`config.mk`:
```
export PLATFORM = asap7
export DESIGN_NAME = mux4_rr_sched
export DESIGN_NICKNAME = d
export VERILOG_FILES = /design/src/rtl/mux_sched_pkg.sv /design/src/rtl/rr_pick4.sv /design/src/rtl/mux4_rr_sched.sv
export SDC_FILE = /design/constraint.sdc
export NUM_CORES = 1
export LEC_CHECK = 0
export BUFFER_PORTS_ARGS = -buffer_cell BUFx2_ASAP7_75t_R
export CORE_ASPECT_RATIO = 0.8
export CORE_MARGIN = 1
export CORE_UTILIZATION = 50
export CORNER = TC
export CTS_CLUSTER_SIZE = 25
export DETAILED_ROUTE_END_ITERATION = 12
export PLACE_DENSITY = 0.72
export SLEW_MARGIN = 20
export SYNTH_ARGS = -nofsm -noshare
export SYNTH_HDL_FRONTEND = slang
export SYNTH_SLANG_ARGS = --single-unit
```
`constraint.sdc`:
```
# times in ps, capacitances in fF
create_clock -name clk -period 520 [get_ports clk]
set_clock_uncertainty 15 [all_clocks]
set_input_delay 52 -clock clk [delete_from_list [all_inputs] [get_ports clk]]
set_output_delay 52 -clock clk [all_outputs]
set_load 2 [all_outputs]
```
`src/rtl/mux_sched_pkg.sv`:
```
// Shared constants, FSM state type and select-encoding helper for the
// round-robin mux scheduler.
package mux_sched_pkg;

   localparam int unsigned NUM_REQ = 4;
   localparam int unsigned IDX_W   = 2;

   typedef enum logic {
      ST_IDLE = 1'b0,
      ST_OWN  = 1'b1
   } state_e;

   // Returns {s0, s1}: s1 picks the pair member, s0 picks the pair.
   function automatic logic [1:0] idx_to_sel(input logic [IDX_W-1:0] idx);
      return {idx[1], idx[0]};
   endfunction

endpackage

```
`src/rtl/rr_pick4.sv`:
```
// Combinational rotate-priority picker: first set bit of req searching
// start, start+1, ... modulo 4.
module rr_pick4
   import mux_sched_pkg::*;
(
   input  logic [NUM_REQ-1:0] req,
   input  logic [IDX_W-1:0]   start,
   output logic               found,
   output logic [IDX_W-1:0]   idx
);

   logic [IDX_W-1:0] cand;

   // Scan from the far end so the candidate closest to start is written last.
   always_comb begin
      found = 1'b0;
      idx   = start;
      cand  = start;
      for (int k = NUM_REQ - 1; k >= 0; k--) begin
         cand = start + IDX_W'(k);
         if (req[cand]) begin
            found = 1'b1;
            idx   = cand;
         end
      end
   end

endmodule

```
`src/rtl/mux4_rr_sched.sv`:
```
// Round-robin owner scheduler driving the s1/s0 selects of a 4:1 mux, with a
// bounded hold burst per owner and registered grant outputs.
module mux4_rr_sched
   import mux_sched_pkg::*;
#(
   parameter int unsigned MAX_HOLD = 8
) (
   input  logic               clk,
   input  logic               rst_n,
   input  logic [NUM_REQ-1:0] req,
   input  logic               en,
   output logic [NUM_REQ-1:0] gnt,
   output logic               s1,
   output logic               s0,
   output logic               busy
);

   localparam int unsigned      CNT_W    = (MAX_HOLD > 1) ? $clog2(MAX_HOLD) : 1;
   localparam logic [CNT_W-1:0] CNT_LAST = CNT_W'(MAX_HOLD - 1);

   state_e               state_q, state_d;
   logic [IDX_W-1:0]     own_q, own_d;
   logic [IDX_W-1:0]     ptr_q, ptr_d;
   logic [CNT_W-1:0]     cnt_q, cnt_d;
   logic [NUM_REQ-1:0]   gnt_q, gnt_d;
   logic [1:0]           sel_q, sel_d;
   logic                 busy_q, busy_d;

   logic [NUM_REQ-1:0]   others;
   logic [IDX_W-1:0]     own_inc;
   logic                 ptr_found, next_found;
   logic [IDX_W-1:0]     ptr_idx, next_idx;
   logic                 take;
   logic [IDX_W-1:0]     take_idx;

   assign others  = req & ~(NUM_REQ'(1) << own_q);
   assign own_inc = own_q + IDX_W'(1);

   rr_pick4 u_pick_ptr (
      .req   (req),
      .start (ptr_q),
      .found (ptr_found),
      .idx   (ptr_idx)
   );

   rr_pick4 u_pick_next (
      .req   (others),
      .start (own_inc),
      .found (next_found),
      .idx   (next_idx)
   );

   always_comb begin
      state_d  = state_q;
      own_d    = own_q;
      ptr_d    = ptr_q;
      cnt_d    = cnt_q;
      gnt_d    = gnt_q;
      sel_d    = sel_q;
      busy_d   = busy_q;
      take     = 1'b0;
      take_idx = '0;

      case (state_q)
         ST_IDLE: begin
            if (en && ptr_found) begin
               take     = 1'b1;
               take_idx = ptr_idx;
            end
         end
         ST_OWN: begin
            if (!req[own_q]) begin
               if (en && next_found) begin
                  take     = 1'b1;
                  take_idx = next_idx;
               end else begin
                  state_d = ST_IDLE;
                  gnt_d   = '0;
                  busy_d  = 1'b0;
                  cnt_d   = '0;
               end
            end else if (cnt_q == CNT_LAST) begin
               // With en low the counter simply saturates here until released.
               if (en && next_found) begin
                  take     = 1'b1;
                  take_idx = next_idx;
               end else if (en) begin
                  cnt_d = '0;
               end
            end else begin
               cnt_d = cnt_q + CNT_W'(1);
            end
         end
         default: state_d = ST_IDLE;
      endcase

      if (take) begin
         state_d = ST_OWN;
         own_d   = take_idx;
         ptr_d   = take_idx + IDX_W'(1);
         cnt_d   = '0;
         gnt_d   = NUM_REQ'(1) << take_idx;
         sel_d   = idx_to_sel(take_idx);
         busy_d  = 1'b1;
      end
   end

   always_ff @(posedge clk or negedge rst_n) begin
      if (!rst_n) begin
         state_q <= ST_IDLE;
         own_q   <= '0;
         ptr_q   <= '0;
         cnt_q   <= '0;
         gnt_q   <= '0;
         sel_q   <= '0;
         busy_q  <= 1'b0;
      end else begin
         state_q <= state_d;
         own_q   <= own_d;
         ptr_q   <= ptr_d;
         cnt_q   <= cnt_d;
         gnt_q   <= gnt_d;
         sel_q   <= sel_d;
         busy_q  <= busy_d;
      end
   end

   assign gnt  = gnt_q;
   assign s1   = sel_q[0];
   assign s0   = sel_q[1];
   assign busy = busy_q;

endmodule
```
# After elaboration in Yosys (flattened, before gate mapping)

Cells that the tools add are included.

$add $sub $neg: 9
Magnitude comparators: 9
Equality and inequality tests: 6
Shift-type cells: 2
Muxes and demuxes: 62
Bitwise operators: 3
Reductions and logical operators: 5

Operator list:

| operator                                                              | count |
|---|---|
| 1-bit two-way mux                                                     | 28 |
| 2-bit by 3-bit < comparator with 1-bit output (second input constant) | 9 |
| 2-bit two-way mux                                                     | 12 |
| 3-bit two-way mux                                                     | 7 |
| 1-bit binary-select mux with 2-bit select                             | 9 |
| 4-bit two-way mux                                                     | 4 |
| 2-bit by 1-bit adder with 2-bit output (second input constant)        | 4 |
| 2-bit adder (second input constant)                                   | 4 |
| 1-bit by 2-bit left shift with 4-bit output (first input constant)    | 2 |
| 3-bit inequality test (second input constant)                         | 2 |
| 4-bit AND                                                             | 1 |
| 2-bit inequality test (second input constant)                         | 2 |
| 4-bit inequality test (second input constant)                         | 1 |
| 4-bit NOT                                                             | 1 |
| 2-bit one-hot mux with 2 select lines                                 | 1 |
| 4-bit AND reduction                                                   | 1 |
| 3-bit by 1-bit adder with 3-bit output (second input constant)        | 1 |
| 3-bit == test (second input constant)                                 | 1 |
| 3-bit AND reduction                                                   | 1 |
| 1-bit logical AND                                                     | 2 |
| 1-bit one-hot mux with 2 select lines                                 | 1 |
| 2-bit nonzero test                                                    | 1 |
| 1-bit NOT                                                             | 1 |

Register bits: 13
Output and inout port bits: 7
Logic and storage cells: 102

# Longest topological paths before layout

Depth in word-level cells: 16
Depth in mapped cells: 8

# By module

A second synthesis with hierarchy kept.

Cells, all modules: 134
Area, all modules: 17.875 um2

Modules (own cells, without submodules):

| module        | times used | cells an instance | area an instance (um2) |
|---|---|---|---|
| mux4_rr_sched | 1          | 98                | 14.230 |
| rr_pick4      | 2          | 18                | 1.822 |

# Worst setup path after synthesis

Ideal clock, no wire load.

Kind: reg2reg
From: register, netlist name sel_q[1]
To: register gnt_q[0], in the netlist gnt[0]
Library setup time: 28.2 ps
Data arrival time: 301.7 ps
Required time: 476.8 ps
Path slack: 175.0 ps
Cell stages (with the launch flop): 8
Cells stage by stage: DFFASRHQNx1 > OR4x1 > OA21x2 > OA211x2 > OA211x2 > AO221x2 > OR2x6 > OAI22x1

RTL lines:

| item                 | RTL line             | RTL |
|---|---|---|
| to (signal assigned) | mux4_rr_sched.sv:122 | `gnt_q <= gnt_d;` |
| to (decl)            | mux4_rr_sched.sv:25  | `logic [NUM_REQ-1:0] gnt_q, gnt_d;` |

==> metrics <==
outcome finished clean; CP bufs+invs 1; commonest cells in the netlist INVx1 (17), AO21x1 (16), DFFASRHQNx1 (13); Yosys Warn Count 1; CTS Buf Count 3; Finish-stage setup viols 0; setup repair bufs after CTS 0; synthesized area 14.61 sq um; CP Max Fanout 11; CP arrival 371 ps; grt ovf 0; RSZ-0062 raised after global routing false; total track usage 0.06291; Compound-Gate Fraction of Synth Area 0.3024; reg2reg start sel_q[0]$_DFFE_PN0P_; leak pwr 0.01087 uW; post-synthesis adder-cell area fraction 0; total core area 27.51 sq um; fin. max-slew vios 0; CTS tree done; FF+latch count, synth 13; Power Total 201.0 uW; Clk Latency, worst-skew pair 42 ps; Die Height 6.834 microns; Vias/cell 6.583; Hold Path Class input pin to asynchronous set/reset pin; FF/Latch Area 4.928 sq um; Setup CP Type flop to flop; most frequent cell after synthesis INVx1; first-pass GRT wire length 436 microns; clock share of power 0.087; Avg Inst Size Synth 0.1249 sq um; Slew @ Worst Pin 86.06 ps; Synth top area share 0.3373; Switching Share 0.4278; Final min period 360.2 ps; Initial Util 0.5310; post-synth cell types 30; routability cong. 0.4756; critical path's largest stage delay 95 ps; share of cells above drive strength 1 0.2979; crit end category flop; main combinational cell family by area after synthesis compound AO/OA/AOI/OAI gates; DP HPWL 209 microns; DRC Markers 0; final core occ 0.6121; Pwr Density 11930 nW/um^2; xor/xnor cell area share of the yosys netlist 0.02295; P_int 115.0 uW; setup TNS 0 ps; Req. time, crit path 531 ps; Top Family by Delay on Critical Path compound AO/OA/AOI/OAI gates; post-synthesis simple-gate area fraction 0.2385; Max Freq 2776 MHz; drt first pass iters 2; ranking of synthesized cells by area DFFASRHQNx1 (34%), AO21x1 (9.6%), INVx1 (5.1%); initial drt markers 28; Total Routed Length 267 microns; # diodes 0; post-CTS sizing 0; Post-CTS Hold Buffers 1; post-route ant nets 0; startpoint class of the critical path flop; Slew HR 0.7311; Nets 149; Die ar. 54.97 sq um; Clock Path Buffers 2; final hold vios 0; # rows 17; post-synth top area cell DFFASRHQNx1; Die Wd 8.043 microns; Final period util 0.6926; H-tree depth 1; Reg2Reg Setup Slack 160 ps; Worst R2R Path Depth 7; Synth Flop Type DFFASRHQNx1; max-cap violations 0; reg2reg end gnt[0]$_DFFE_PN0P_; P_sw 85.97 uW; clock sink count 13; Synth async-reset ratio 1.000; via count 1152; Max IR drop VDD 2319 uV; Mapped Cells 117; vias in the first global route 1071; CP max-delay cell DFFASRHQNx1; CTS root buffer BUFx2; io pins 14; pin count of the biggest net entering global routing 14; WL/cell 1.526 microns; Comb pwr share 0.586; number of port buffers 13; Reg power frac 0.327; Area Growth Syn to Fin 15.27%; sequential area share after synthesis 0.3373; Clock transition at path regs 25 ps; cells traversed along the worst timing path INVx1 -> OA21x2 -> OA211x2 -> OA211x2 -> AO221x2 -> OR2x6 -> OAI22x1; fill count 152; Multi-input gate area 8.238 sq um; CP most frequent cell OA211x2
## placed cells by master, fill, tap and decap left out
cell type	instances
NOR2x1	8
INVx2	1
OR3x1	6
BUFx2	18
AO22x2	3
OR2x6	1
OA21x2	5
AND5x1	1
NAND2x1	4
OA211x2	5
TIEHIx1	13
AND3x1	2
OR5x1	1
OAI22x1	4
INVx1	17
AND2x2	4
AND4x1	1
AO221x1	1
OR2x2	3
DFFASRHQNx1	13
AO22x1	1
AO21x1	16
AOI21x1	2
XNOR2x2	1
AO221x2	1
OR4x1	6
XNOR2x1	1
OAI21x1	2
## metrics by stage
step | worst slack, ps | cells | instance area (sq um) | hold WS, ps
global placement | 156.2 | 170 | 16.48 | 43.15
finish | 159.8 | 175 | 16.84 | 9.112
detailed placement | 153.9 | 170 | 16.48 | 42.83
CTS | 162.5 | 175 | 16.84 | 8.590
global route | 152.6 | 175 | 16.84 | 9.048
floorplan | 175.0 | 129 | 15.13 | 15.84
## logic make-up after synthesis
family	after synthesis
xor gates and xnor gates	2
and+or+nand+nor	37
DFF	13
buffers and inverters	24
AOI/OAI and AO/OA	40
other	1
## flip-flops by register name, indices dropped and copies added, names as in the netlist
signal,flops
sel_q,2
cnt_q,3
state_q,1
busy,1
gnt,4
ptr_q,2
## layer usage
metal / global-route usage / wire length [microns] / vias to the layer above
M1: - / - / 443
M2: 0.1365 / 101 / 618
M3: 0.1245 / 124 / 80
M4: 0.02741 / 30 / 11
M5: 0.01976 / 10 / 0
M6: 0 / 0 / 0
M7: 0 / 0 / -
## power by group through the flow
| stage | clock network, uW | registers (uW) | logic (uW) |
|---|---|---|---|
| floorplan | 0 | 59.1 | 109 |
| global placement | 0 | 66.3 | 118 |
| detailed placement | 0 | 66.4 | 119 |
| CTS | 17.9 | 65.6 | 119 |
| global route | 18.4 | 66.8 | 124 |
| finish | 17.5 | 65.7 | 118 |
## area by class of cell
class,count,share of cell area
flip-flops and latches,13,0.2926
multi-input cells,79,0.4892
well taps,34,0.05887
tie cells,13,0.03377
repair buffers,14,0.06061
clock buffers,4,0.01732
inverters,18,0.04762
## worst reg2reg max path, delay by kind of cell, from the launching register on
kind                   cells  stage delay, ps
buffers and inverters      1              33
AND/OR/NAND/NOR            1              31
flip-flops                 1              95
AO/OA/AOI/OAI              5             171
## how the worst max path moves through the flow
| stage | start | endpoint | slack [ps] | depth (start not counted) |
|---|---|---|---|---|
| 3_5_place_dp | req[0] | gnt[0]$_DFFE_PN0P_ | 154 | 8 |
| 6_report | sel_q[0]$_DFFE_PN0P_ | gnt[0]$_DFFE_PN0P_ | 160 | 7 |
| 5_1_grt | sel_q[0]$_DFFE_PN0P_ | gnt[0]$_DFFE_PN0P_ | 153 | 7 |
| 3_3_place_gp | req[0] | gnt[0]$_DFFE_PN0P_ | 156 | 8 |
| 4_1_cts | sel_q[0]$_DFFE_PN0P_ | gnt[0]$_DFFE_PN0P_ | 162 | 7 |
| 2_1_floorplan | sel_q[1]$_DFFE_PN0P_ | gnt[0]$_DFFE_PN0P_ | 175 | 7 |
(Power assumes the default switching activity.)
